--- src/rtl/izh_pkg.sv ---
// Shared definitions for the Izhikevich neuron update datapath and its sequencer.
package izh_pkg;

  // 17-bit sign-magnitude fixed point: bit 16 sign, [15:8] integer, [7:0] fraction.
  localparam int FIX_W        = 17;
  localparam int FIX_SIGN_BIT = 16;

  typedef logic [FIX_W-1:0] fix_t;

  // Spike threshold, +30.0 in the fixed-point format above.
  localparam fix_t V_THRESH = 17'h01E00;

  // Sequencer states.
  typedef enum logic [1:0] {
    ST_IDLE  = 2'd0,
    ST_SWEEP = 2'd1,
    ST_DRAIN = 2'd2,
    ST_DONE  = 2'd3
  } seq_state_e;

  // True when a fixed-point value carries a negative sign.
  function automatic logic fix_is_neg(input fix_t x);
    return x[FIX_SIGN_BIT];
  endfunction

endpackage

--- src/rtl/neuron_update_sequencer_spike_fifo.sv ---
// Synchronous spike-index FIFO; exposes its fill count so the sequencer can
// reserve room for every result still travelling through the pipeline.
module spike_fifo
  import izh_pkg::*;
#(
  parameter  int DEPTH = 8,
  parameter  int WIDTH = 6,
  localparam int CNT_W = $clog2(DEPTH) + 1
) (
  input  logic             clk_i,
  input  logic             rst_i,
  input  logic             push_i,
  input  logic [WIDTH-1:0] push_data_i,
  input  logic             pop_i,
  output logic             valid_o,
  output logic [WIDTH-1:0] head_o,
  output logic [CNT_W-1:0] count_o
);

  localparam int PTR_W = $clog2(DEPTH);

  logic [WIDTH-1:0] mem_q [DEPTH];
  logic [PTR_W-1:0] wr_ptr_q, rd_ptr_q;
  logic [CNT_W-1:0] count_q;
  logic             full;
  logic             do_push, do_pop;

  assign valid_o = (count_q != '0);
  assign full    = (count_q == CNT_W'(DEPTH));
  assign do_pop  = pop_i && valid_o;
  // A full FIFO still accepts a push when the head leaves in the same cycle.
  assign do_push = push_i && (!full || do_pop);
  assign head_o  = valid_o ? mem_q[rd_ptr_q] : '0;
  assign count_o = count_q;

  // Storage array; contents are don't-care until written, so no reset.
  always_ff @(posedge clk_i) begin
    if (do_push) begin
      mem_q[wr_ptr_q] <= push_data_i;
    end
  end

  // Pointers and fill count.
  always_ff @(posedge clk_i) begin
    if (rst_i) begin
      wr_ptr_q <= '0;
      rd_ptr_q <= '0;
      count_q  <= '0;
    end else begin
      if (do_push) begin
        wr_ptr_q <= wr_ptr_q + PTR_W'(1);
      end
      if (do_pop) begin
        rd_ptr_q <= rd_ptr_q + PTR_W'(1);
      end
      unique case ({do_push, do_pop})
        2'b10:   count_q <= count_q + CNT_W'(1);
        2'b01:   count_q <= count_q - CNT_W'(1);
        default: count_q <= count_q;
      endcase
    end
  end

  // An overflowing push means the upstream credit check is broken.
  assert property (@(posedge clk_i) disable iff (rst_i) !(push_i && full && !do_pop))
    else $error("spike_fifo: push while full");

endmodule

--- src/rtl/neuron_update_sequencer.sv ---
// Sweeps every neuron index once per timestep through the Izhikevich update
// pipeline, writes the updated state back and queues fired indices for routing.
//
//  state | meaning
//  IDLE  | waiting for start
//  SWEEP | issuing reads, one index per cycle while FIFO credit allows
//  DRAIN | all indices issued, waiting for the pipeline to empty
//  DONE  | one-cycle completion pulse
module neuron_update_sequencer
  import izh_pkg::*;
#(
  parameter int N_NEURONS  = 64,
  parameter int IDX_W      = 6,
  parameter int PIPE_LAT   = 4,
  parameter int FIFO_DEPTH = 8
) (
  input  logic             clk_i,
  input  logic             rst_i,
  input  logic             start_i,
  output logic             busy_o,
  output logic             done_o,
  output logic [IDX_W:0]   spike_count_o,
  output logic             rd_en_o,
  output logic [IDX_W-1:0] rd_addr_o,
  input  logic [FIX_W-1:0] rd_v_i,
  input  logic [FIX_W-1:0] rd_u_i,
  input  logic [FIX_W-1:0] rd_i_i,
  input  logic [FIX_W-1:0] rd_a_i,
  input  logic [FIX_W-1:0] rd_b_i,
  input  logic [FIX_W-1:0] rd_c_i,
  input  logic [FIX_W-1:0] rd_d_i,
  output logic [FIX_W-1:0] pipe_v_o,
  output logic [FIX_W-1:0] pipe_u_o,
  output logic [FIX_W-1:0] pipe_i_o,
  output logic [FIX_W-1:0] pipe_a_o,
  output logic [FIX_W-1:0] pipe_b_o,
  output logic [FIX_W-1:0] pipe_c_o,
  output logic [FIX_W-1:0] pipe_d_o,
  input  logic [FIX_W-1:0] pipe_v_prime_i,
  input  logic [FIX_W-1:0] pipe_u_prime_i,
  input  logic             pipe_fired_i,
  output logic             wr_en_o,
  output logic [IDX_W-1:0] wr_addr_o,
  output logic [FIX_W-1:0] wr_v_o,
  output logic [FIX_W-1:0] wr_u_o,
  output logic             spk_valid_o,
  input  logic             spk_ready_i,
  output logic [IDX_W-1:0] spk_idx_o
);

  localparam int CNT_W  = $clog2(FIFO_DEPTH) + 1;
  localparam int CRED_W = 16;
  localparam logic [IDX_W-1:0] LAST_IDX = IDX_W'(N_NEURONS - 1);

  seq_state_e       state_q, state_d;
  logic [IDX_W-1:0] idx_q, idx_d;
  logic [IDX_W:0]   spk_cnt_q, spk_cnt_d;

  // Tracker: stage 0 holds the index whose read data is on the pipeline
  // inputs; stage PIPE_LAT holds the index whose result is on the outputs.
  logic [PIPE_LAT:0] trk_vld_q;
  logic [IDX_W-1:0]  trk_idx_q [PIPE_LAT+1];

  logic              issue;
  logic              accept_start;
  logic              exit_vld;
  logic              push;
  logic              trk_busy_after;
  logic [CNT_W-1:0]  fifo_count;
  logic [CRED_W-1:0] in_flight;
  logic [CRED_W-1:0] free_slots;
  logic              credit_ok;

  // Count results that are still going to land (each may need a FIFO slot).
  always_comb begin
    in_flight = '0;
    for (int k = 0; k <= PIPE_LAT; k++) begin
      in_flight = in_flight + CRED_W'(trk_vld_q[k]);
    end
  end

  assign free_slots = CRED_W'(FIFO_DEPTH) - CRED_W'(fifo_count);
  // Strictly greater: the new issue needs a slot on top of everything in flight.
  assign credit_ok  = (free_slots > in_flight);

  // Anything still in flight after the exiting stage moves out this cycle.
  assign trk_busy_after = |trk_vld_q[PIPE_LAT-1:0];

  assign accept_start = (state_q == ST_IDLE) && start_i && !rst_i;

  // Next-state, index counter and read issue.
  always_comb begin
    state_d = state_q;
    idx_d   = idx_q;
    issue   = 1'b0;
    unique case (state_q)
      ST_IDLE: begin
        if (start_i) begin
          state_d = ST_SWEEP;
          idx_d   = '0;
        end
      end
      ST_SWEEP: begin
        if (credit_ok) begin
          issue = 1'b1;
          idx_d = idx_q + IDX_W'(1);
          if (idx_q == LAST_IDX) begin
            state_d = ST_DRAIN;
          end
        end
      end
      ST_DRAIN: begin
        if (!trk_busy_after) begin
          state_d = ST_DONE;
        end
      end
      ST_DONE: begin
        state_d = ST_IDLE;
      end
      default: begin
        state_d = ST_IDLE;
      end
    endcase
  end

  // Saturating per-sweep spike counter.
  always_comb begin
    spk_cnt_d = spk_cnt_q;
    if (accept_start) begin
      spk_cnt_d = '0;
    end else if (push && (spk_cnt_q != '1)) begin
      spk_cnt_d = spk_cnt_q + (IDX_W+1)'(1);
    end
  end

  // FSM, index and spike counter registers.
  always_ff @(posedge clk_i) begin
    if (rst_i) begin
      state_q   <= ST_IDLE;
      idx_q     <= '0;
      spk_cnt_q <= '0;
    end else begin
      state_q   <= state_d;
      idx_q     <= idx_d;
      spk_cnt_q <= spk_cnt_d;
    end
  end

  // Tracker valid bits follow each issued read through the pipeline latency.
  always_ff @(posedge clk_i) begin
    if (rst_i) begin
      trk_vld_q <= '0;
    end else begin
      trk_vld_q <= {trk_vld_q[PIPE_LAT-1:0], issue && !rst_i};
    end
  end

  // Tracker index bits shift alongside the valid bits.
  always_ff @(posedge clk_i) begin
    if (rst_i) begin
      for (int k = 0; k <= PIPE_LAT; k++) begin
        trk_idx_q[k] <= '0;
      end
    end else begin
      trk_idx_q[0] <= idx_q;
      for (int k = 1; k <= PIPE_LAT; k++) begin
        trk_idx_q[k] <= trk_idx_q[k-1];
      end
    end
  end

  // Results are only acted on when the tracker says a real neuron is exiting;
  // reset gates this so nothing in flight is written during the reset cycle.
  assign exit_vld = trk_vld_q[PIPE_LAT] && !rst_i;
  assign push     = exit_vld && pipe_fired_i;

  assign rd_en_o   = issue && !rst_i;
  assign rd_addr_o = rd_en_o ? idx_q : '0;

  assign pipe_v_o = rd_v_i;
  assign pipe_u_o = rd_u_i;
  assign pipe_i_o = rd_i_i;
  assign pipe_a_o = rd_a_i;
  assign pipe_b_o = rd_b_i;
  assign pipe_c_o = rd_c_i;
  assign pipe_d_o = rd_d_i;

  assign wr_en_o   = exit_vld;
  assign wr_addr_o = exit_vld ? trk_idx_q[PIPE_LAT] : '0;
  assign wr_v_o    = exit_vld ? pipe_v_prime_i : '0;
  assign wr_u_o    = exit_vld ? pipe_u_prime_i : '0;

  assign busy_o        = (state_q != ST_IDLE);
  assign done_o        = (state_q == ST_DONE);
  assign spike_count_o = spk_cnt_q;

  spike_fifo #(
    .DEPTH (FIFO_DEPTH),
    .WIDTH (IDX_W)
  ) u_spike_fifo (
    .clk_i       (clk_i),
    .rst_i       (rst_i),
    .push_i      (push),
    .push_data_i (trk_idx_q[PIPE_LAT]),
    .pop_i       (spk_ready_i),
    .valid_o     (spk_valid_o),
    .head_o      (spk_idx_o),
    .count_o     (fifo_count)
  );

endmodule
--- config.mk ---
export PLATFORM = asap7
export DESIGN_NAME = neuron_update_sequencer
export DESIGN_NICKNAME = d
export VERILOG_FILES = /design/src/rtl/izh_pkg.sv /design/src/rtl/neuron_update_sequencer_spike_fifo.sv /design/src/rtl/neuron_update_sequencer.sv
export SDC_FILE = /design/constraint.sdc
export NUM_CORES = 1
export LEC_CHECK = 0
export BUFFER_PORTS_ARGS = -buffer_cell BUFx2_ASAP7_75t_R
export CAP_MARGIN = 20
export CORE_ASPECT_RATIO = 0.7
export CORE_MARGIN = 2.5
export CORE_UTILIZATION = 30
export CORNER = WC
export DETAILED_ROUTE_END_ITERATION = 8
export PLACE_DENSITY = 0.63
export SLEW_MARGIN = 10
export SYNTH_ARGS = -nofsm -noshare
export SYNTH_HDL_FRONTEND = slang
export SYNTH_HIERARCHICAL = 1
export SYNTH_MINIMUM_KEEP_SIZE = 0
export SYNTH_SLANG_ARGS = --single-unit
--- constraint.sdc ---
# times in ps, capacitances in fF
create_clock -name clk_i -period 540 [get_ports clk_i]
set_clock_uncertainty 5 [all_clocks]
set_input_delay 54 -clock clk_i [delete_from_list [all_inputs] [get_ports clk_i]]
set_output_delay 54 -clock clk_i [all_outputs]
set_load 2 [all_outputs]
After elaboration in Yosys (flattened, before gate mapping)

Memories as Yosys holds them, arrays and structs flattened. A register that Yosys moved wholly into a read port is not among the register bits.
Cells that the tools add are included.
W data, S select, Z words.

Multiplexer cells: 28
Reduce and logical (&&, ||, !) cells: 20
Magnitude comparators: 1
Bitwise gates (word level): 5
Add/sub/neg operators: 11
Equal/unequal tests: 12

Operators with widths:

| kind                  | count |
|---|---|
| $mux W6               | 10 |
| $mux W17              | 2 |
| $gt A16 B5 Y1         | 1 |
| $pmux W6 S2           | 1 |
| $logic_and A1 B1 Y1   | 8 |
| $mux W2               | 4 |
| $ne A2 B2 Y1 const B  | 4 |
| $pmux W2 S4           | 1 |
| $pmux W4 S2           | 1 |
| $add A7 B1 Y7 const B | 1 |
| $mux W1               | 7 |
| $ne A7 B7 Y1 const B  | 1 |
| $add A3 B1 Y3 const B | 2 |
| $add A6 B1 Y6 const B | 1 |
| $eq A2 B2 Y1 const B  | 3 |
| $eq A6 B6 Y1 const B  | 1 |
| $mux W3               | 2 |
| $reduce_bool A2 Y1    | 3 |
| $add A4 B1 Y5         | 1 |
| $or A1 B1 Y1          | 5 |
| $sub A4 B4 Y5 const A | 1 |
| $add A3 B1 Y4         | 1 |
| $add A4 B1 Y4 const B | 1 |
| $eq A2 B1 Y1 const B  | 2 |
| 12 further kinds      | 13 |

Output and inout port bits: 183
Memories: 2
Memory bits (writable): 78
Bits of input ports: 158
Bits in registers: 30

Memories:

| memory             | words | width | read ports | clocked after memory_dff | write ports | RTL line                                 | RTL |
|---|---|---|---|---|---|---|---|
| u_spike_fifo.mem_q | 8     | 6     | 1          | 1                        | 1           | neuron_update_sequencer_spike_fifo.sv:22 | `logic [WIDTH-1:0] mem_q [DEPTH];` |
| trk_idx_q          | 5     | 6     | 5          | 0                        | 5           | neuron_update_sequencer.sv:62            | `logic [IDX_W-1:0] trk_idx_q [PIPE_LAT+1];` |

Depth between registers and ports, before layout

Gate-level depths: netlist (run 1).

Depth in word-level cells: 9
Mapped depth: 11
Depth with buffers taken out: 10

Hierarchy

Netlist (run 1), hierarchy kept.

Modules (own cells, without submodules):

| module                  | sequential area each (um2) | area each (um2) | cells an instance | instances |
|---|---|---|---|---|
| spike_fifo              | 17.788                     | 44.090          | 362               | 1 |
| neuron_update_sequencer | 14.580                     | 41.524          | 381               | 1 |

Worst setup path after synthesis (run 1)

OpenSTA, ideal clock, no wires.

Kind: flip-flop to output port
Start point: register trk_vld_q[1]
End point: output port rd_addr_o[0]
Path slack: -57.6 ps
Stages on the path, launching flop included: 11
Arrival time: 538.6 ps
Required time: 481.0 ps
Cells stage by stage: DFFHQNx1 -> INVx1 -> FAx1 -> INVx1 -> FAx1 -> OR4x1 -> AOI21x1 -> AO21x2 -> BUFx3 -> OR2x2 -> INVx1

Cells in the longest elaborated chain, start to end: 9

RTL lines:

| item                   | RTL line                       | RTL |
|---|---|---|
| from (decl)            | neuron_update_sequencer.sv:61  | `logic [PIPE_LAT:0] trk_vld_q;` |
| from (signal assigned) | neuron_update_sequencer.sv:154 | `trk_vld_q <= {trk_vld_q[PIPE_LAT-1:0], issue && !rst_i};` |
| $add A1 B1 Y2          | neuron_update_sequencer.sv:78  | `in_flight = in_flight + CRED_W'(trk_vld_q[k]);` |
| $add A2 B1 Y3          | neuron_update_sequencer.sv:78  |  |
| $add A3 B1 Y4          | neuron_update_sequencer.sv:78  |  |
| $add A4 B1 Y5          | neuron_update_sequencer.sv:78  |  |
| $gt A16 B5 Y1          | neuron_update_sequencer.sv:84  | `assign credit_ok = (free_slots > in_flight);` |
| $mux W1                | neuron_update_sequencer.sv:104 | `if (credit_ok) begin` |
| $mux W1                | neuron_update_sequencer.sv:96  | `unique case (state_q)` |
| $logic_and A1 B1 Y1    | neuron_update_sequencer.sv:177 | `assign rd_en_o = issue && !rst_i;` |
| $mux W6                | neuron_update_sequencer.sv:178 | `assign rd_addr_o = rd_en_o ? idx_q : '0;` |
| to (decl)              | neuron_update_sequencer.sv:24  | `output logic [IDX_W-1:0] rd_addr_o,` |

Every way passes these cells.

Worst setup path after layout (run 1)

Start point: register trk_vld_q[0]
End point: output port rd_addr_o[0]

Same word-level chain as after synthesis.

==> metrics.cfg, run 1 <==
[flow_run]
drv.max_cap_violation_count = 0

[sta]
finalCritPeriodShare_pct = 132
slew_headroom_pct = 37.6
setup_viol = 16
worstMarginPinSlew_ps = 200
period_needed_ps = 712
rsz0062_at_grt = yes
hold_violations = 0
fmax_mhz = 1400
final_max_slew_viol_count = 0
fin_ws_ps = -172

[synth]
synth_top_cell_area_share_pct = 37.8
yosysWarningCount = 34
synthTopCellsByCount = BUFx2, DFFHQNx1, INVx1
syn_avg_cell_area_sq_um = 0.115
syn_area_sq_um = 85.6
ys_seq_area_share_pct = 37.8
synth_most_common_cell = BUFx2
syn_nets = 904
ys_top_cells_by_area = DFFHQNx1, BUFx2, AND3x1
yosys.area.top_type = DFFHQNx1
synthArstFlopShare_pct = 0
ys_types = 36
syn_inst = 743
synth_seq_cells = 111
ys.flop_type = DFFHQNx1

[route]
via_count = 5646
wl_per_cell_microns = 2.12
drtIter0Drc = 116
vias_per_cell = 6.77
drc = 0
drt-total-wl_microns = 1770
ant_nets = 0
drt_first_pass_iters = 4

[setup_path]
worstRegToRegCells = 12
critPathSlowestCell = DFFHQNx1
startpoint_type = flip-flop
slowest_delay_ps = 95
critPathCaptureType = output port
worstSetupStartpoint = trk_vld_q[0]
path_cells = INVx2 > FAx1 > INVx1 > FAx1 > BUFx3 > OR4x1 > AOI21x1 > AO21x2 > BUFx2 > OR2x2 > INVx2 > BUFx2
reg2reg_slack_ps = -87
arrival_ps = 653
reg2reg_to = idx_q[5]
crit_type = flip-flop to output port
required_ps = 481
crit_path_end = rd_addr_o[0]
crit_fanout = 3
r2r_start = trk_vld_q[0]

[grt]
grt_pass1_wl_microns = 2680
grt_max_degree = 52
overflow = 0
grt_pass1_vias = 5041
grt_use_total_pct = 4.26

[die]
die_h_microns = 19.1
coreArea_sq_um = 277
start_util_pct = 30.9
row_count = 51
die_w_microns = 25.2
fp.dieArea_sq_um = 482
io_pins = 341

[run_status]
violations = setup timing
status = finished with violations

[layout]
drive_gt1_share_pct = 35.5
final_nets = 888
fin_area_sq_um = 89.8
diodes = 0
area_growth_pct = 4.92

[placed_design]
port_buffers = 102
place_congestion = 0.526
postPlaceCellArea_sq_um = 86.0
dp_hpwl_microns = 1290

[power]
ir_drop_mv = 1.73
leakagePower_nw = 1250
powerDensity_nw_per_um2 = 5550
finalPower_uw = 498

[clock_tree]
cts.sinks = 111
path_clk_slew_ps = 54
numCtsBuffers = 9
cts_tree = built
clockRootBuffer = BUFx4
htreeDepth = 3
clk_path_buf_depth = 2
clk_latency_ps = 102
hold_buffers = 0

[worst_hold_path]
min_path_type = input pin to flip-flop

[what timing repair did]
action                                  4_1_cts  5_1_grt
endpoints found under the setup margin       19       22
gates resized for setup                      20        4
setup buffers                                 5        2
pin swaps                                    10        7
[routing by layer]
metal / track usage [%] / wire length [microns]
M5: 1.01 / 89
M7: 0 / 0
M3: 6.30 / 636
M6: 1.70 / 65
M2: 10.3 / 757
M4: 2.48 / 215
[critical path: cells and delay by family (launching register included)]
family / cells / cell delay (ps)
compound gates: 2 / 66
fa+ha+maj: 2 / 134
simple gates: 2 / 90
buf+inv: 6 / 164
flops: 1 / 95
[kinds of logic (layout without fill, tap and decap cells)]
kind of cell / after synthesis / in the layout / share of synthesized area, %
AND/OR/NAND/NOR: 262 / 262 / 27.8
flip-flops: 111 / 111 / 37.8
XOR/XNOR: 2 / 2 / 0.375
AO/OA/AOI/OAI: 114 / 114 / 14.6
adder cells (fa/ha/maj): 3 / 3 / 0.715
buffers and inverters: 251 / 240 / 18.7
[cells in the final DEF (no fill, tap or decap), types with 3 or more instances in the layout]
cell,Yosys,final
AND2x2,51,46
AND2x4,2,7
AND3x1,62,62
AND4x1,4,4
AO21x1,50,50
AO21x2,4,4
AOI21x1,6,6
AOI22x1,4,4
BUFx2,138,113
BUFx3,9,5
BUFx4,0,9
BUFx6f,6,6
DFFHQNx1,111,110
FAx1,3,3
INVx1,97,93
INVx2,1,5
NAND2x1,43,43
NOR2x1,46,45
OA211x2,29,29
OA21x2,3,3
OA31x2,4,4
OAI21x1,9,9
OR2x2,9,9
OR3x1,21,21
OR4x1,12,12
OR5x1,3,3
[layout make-up]
cell class | count | area [sq um]
Timing Repair Buffer | 126 | 9.87
Sequential cell | 111 | 32.4
Fill cell | 1274 | 188
Inverter | 98 | 4.36
Tap cell | 102 | 2.97
Clock buffer | 10 | 1.36
Multi-Input combinational cell | 381 | 37.6
Clock inverter | 6 | 1.31
[sequential cells by signal, summed over array words and instances, names as in the netlist, named ones only]
register / flops
trk_idx_q: 30
u_spike_fifo/count_o: 4
idx_q: 6
u_spike_fifo/mem_q: 48
u_spike_fifo/wr_ptr_q: 3
u_spike_fifo/rd_ptr_q: 3
state_q: 2
spike_count_o: 7
trk_vld_q: 5
[report_power, final]
group	switching (mW)	internal, mW	total, mW
Clock	0.0734	0.0468	0.120
Sequential	0.00770	0.205	0.213
Combinational	0.0876	0.0766	0.165
[worst min path at each step]
stage / cells after the start / endpoint / slack [ps] / start
after CTS: 4 / state_q[0] / 13 / start_i
after global routing: 4 / state_q[0] / 14 / start_i
after global placement: 1 / trk_idx_q[0][25] / 67 / trk_idx_q[0][19]
final: 4 / state_q[0] / 17 / start_i
after floorplan: 1 / u_spike_fifo/count_o[1] / 42 / rst_i
after detailed placement: 1 / trk_idx_q[0][19] / 67 / trk_idx_q[0][13]
[per-stage QoR]
| stage | worst slack (ps) | TNS, ps | util, % | hold WS, ps | instances |
|---|---|---|---|---|---|
| after floorplan | -42.9 | -322 | - | 42.0 | 743 |
| after global placement | -65.8 | -710 | 31.0 | 66.7 | 811 |
| after detailed placement | -80.3 | -909 | 31.0 | 67.1 | 811 |
| after CTS | -174 | -1675 | 32.3 | 13.3 | 832 |
| after global routing | -205 | -2176 | 32.4 | 14.4 | 834 |
| final | -172 | -1726 | 32.4 | 17.0 | 834 |
No activity file was read; power rests on OpenSTA's default activity.
==> inputs of run 2 (changes only) <==
--- a/config.mk
+++ b/config.mk
@@ -14,4 +14,5 @@
 export DETAILED_ROUTE_END_ITERATION = 8
 export PLACE_DENSITY = 0.63
+export SETUP_SLACK_MARGIN = 20.0
 export SLEW_MARGIN = 10
 export SYNTH_ARGS = -nofsm -noshare
--- a/constraint.sdc
+++ b/constraint.sdc
@@ -4,3 +4,3 @@
 set_input_delay 54 -clock clk_i [delete_from_list [all_inputs] [get_ports clk_i]]
 set_output_delay 54 -clock clk_i [all_outputs]
-set_load 2 [all_outputs]
+set_load 0.5 [all_outputs]
==> metrics.cfg, run 2 (synthesis gave the netlist of run 1 again) <==
[run_status]
status = finished with violations
violations = setup timing

[layout]
final_cell_mix = BUFx2, DFFHQNx1, INVx1
final_nets = 912  ; +2.7%
regMostFlops = u_spike_fifo/mem_q
final_common_cell = BUFx2
drive_gt1_share_pct = 37.8  ; +2.3 points
area_growth_pct = 7.66
largest_reg_flops = 48  ; unchanged
fin_area_sq_um = 92.2  ; +2.6%
diodes = 0  ; unchanged

[die]
die_w_microns = 25.2  ; unchanged
fp.dieArea_sq_um = 482  ; unchanged
start_util_pct = 30.9  ; unchanged
coreArea_sq_um = 277  ; unchanged
die_h_microns = 19.1  ; unchanged
io_pins = 341  ; unchanged
row_count = 51  ; unchanged

[sta]
period_needed_ps = 702  ; -9.98 ps
setup_tns_ps = -1696  ; +29.2 ps
fmax_mhz = 1420  ; +1.4%
timing.hold.ws_ps = 17.5  ; +0.474 ps
finalCritPeriodShare_pct = 130  ; -1.8 points
hold_violations = 0  ; unchanged
rsz0062_at_grt = yes
final_max_slew_viol_count = 0  ; unchanged
worstMarginPinSlew_ps = 185  ; -15.0 ps
setup_viol = 16  ; unchanged
slew_headroom_pct = 42.3  ; +4.7 points
fin_ws_ps = -162  ; +9.98 ps

[worst_hold_path]
min_to = state_q[0]
whs_path_depth = 4  ; unchanged
min_path_type = input pin to flip-flop
hp-start = start_i

[route]
vias_per_cell = 6.82  ; +0.78%
drt-total-wl_microns = 1840  ; +4.1%
drc = 0  ; unchanged
dr_wl_m3_microns = 700  ; +10%
route.m4.wl_microns = 215  ; unchanged
ant_nets = 0  ; unchanged
wl_m2_microns = 776  ; +2.5%
wl_per_cell_microns = 2.14  ; +1.2%
drtIter0Drc = 247  ; +110%
via_count = 5854  ; +3.7%
drt_first_pass_iters = 4  ; unchanged

[clock_tree]
clk_latency_ps = 103  ; about the same
hold_buffers = 0  ; unchanged
cts.sinks = 111  ; unchanged
clk_path_buf_depth = 2  ; unchanged
cts_tree = built
path_clk_slew_ps = 54  ; about the same
clockRootBuffer = BUFx4
htreeDepth = 3  ; unchanged
numCtsBuffers = 9  ; unchanged

[placed_design]
place_congestion = 0.533  ; +1.3%
postPlaceCellArea_sq_um = 86.0  ; about the same
dp_hpwl_microns = 1320  ; +2.9%
port_buffers = 102  ; unchanged

[setup_path]
required_ps = 481  ; about the same
critPathSlowestCell = DFFHQNx1
arrival_ps = 643  ; -10 ps
crit_fanout = 6  ; +3
r2r_start = trk_vld_q[1]
path_cells = INVx2 > FAx1 > INVx1 > FAx1 > BUFx3 > OR4x1 > AOI21x1 > AO21x2 > NOR2x2 > AND2x2 > BUFx3
slowest_delay_ps = 95  ; about the same
critPathCaptureType = output port
startpoint_type = flip-flop
worstRegToRegCells = 14  ; +2
reg2reg_slack_ps = -97  ; -10 ps
crit_type = flip-flop to output port
reg2reg_to = idx_q[4]

[power]
leakagePower_nw = 1280  ; +2.5%
powerDensity_nw_per_um2 = 5580  ; +0.64%
ir_drop_mv = 1.86  ; +7.4%
finalPower_uw = 515  ; +3.3%

[grt]
grt_pass1_wl_microns = 2690  ; +0.30%
overflow = 0  ; unchanged
grt_use_total_pct = 4.29  ; +0.033 points
grt_max_degree = 52  ; unchanged
grt_pass1_vias = 5105  ; +1.3%

[flow_run]
drv.max_cap_violation_count = 0  ; unchanged

[run 2: cell types whose count changed in the layout (fill, tap and decap cells not counted), sizes merged]
cell / delta
BUF: +23
CKINVDC: +1
[run 2: worst max-delay path by stage]
stage               slack (ps)  cells past startpoint    startpoint      endpoint
floorplan                  -32                     10  trk_vld_q[0]  rd_addr_o[0]
global placement           -53                     12  trk_vld_q[0]  rd_addr_o[0]
detailed placement         -63                     12  trk_vld_q[0]  rd_addr_o[0]
CTS                       -166                     11  trk_vld_q[1]  rd_addr_o[3]
global route              -196                     11  trk_vld_q[1]  rd_addr_o[3]
finish                    -162                     11  trk_vld_q[1]  rd_addr_o[3]
[run 2: power breakdown]
part / internal, mW / switching, mW / total [mW]
logic: 0.105 / 0.0903 / 0.196
registers: 0.205 / 0.00767 / 0.213
clock network: 0.0330 / 0.0726 / 0.106
[run 2: routing by layer]
layer | share of wire [%] | vias up | track usage (%)
M5 | 5.0 | 128 | 0.903
M4 | 12 | 186 | 2.49
M3 | 38 | 298 | 6.57
M1 | - | 2286 | -
M2 | 42 | 2954 | 10.3
M7 | 0 | - | 0
M6 | 2.9 | 2 | 1.56
[run 2: critical path: cells and delay by family (launching register included)]
family / cells / cell delay, ps
compound gates: 2 / 68
fa+ha+maj: 2 / 129
buf+inv: 4 / 115
flops: 1 / 95
simple gates: 3 / 131
[run 2: timing repair]
action / CTS / global route
pin swaps: 14 / 23
setup buffers: 15 / 13
gates resized for setup: 26 / 32
setup endpoints to repair: 53 / 23
endpoints found under the hold margin: 0 / 0
gates cloned: 0 / 4
[run 2: final cells by class]
type / count / area (sq um)
fill: 1281 / 185
multi-input combinational: 381 / 37.3
sequential: 111 / 32.4
timing repair buffer: 150 / 12.6
inverter: 98 / 4.40
tap: 102 / 2.97
clock inverter: 7 / 1.60
clock buffer: 9 / 0.919
[run 2: metrics by stage]
stage | setup WS [ps] | cells | utilization [%]
3_3_place_gp | -53.0 | 814 | 31.0
2_1_floorplan | -32.4 | 743 | -
4_1_cts | -166 | 845 | 32.6
3_5_place_dp | -62.5 | 814 | 31.0
5_1_grt | -196 | 858 | 33.2
6_report | -162 | 858 | 33.2
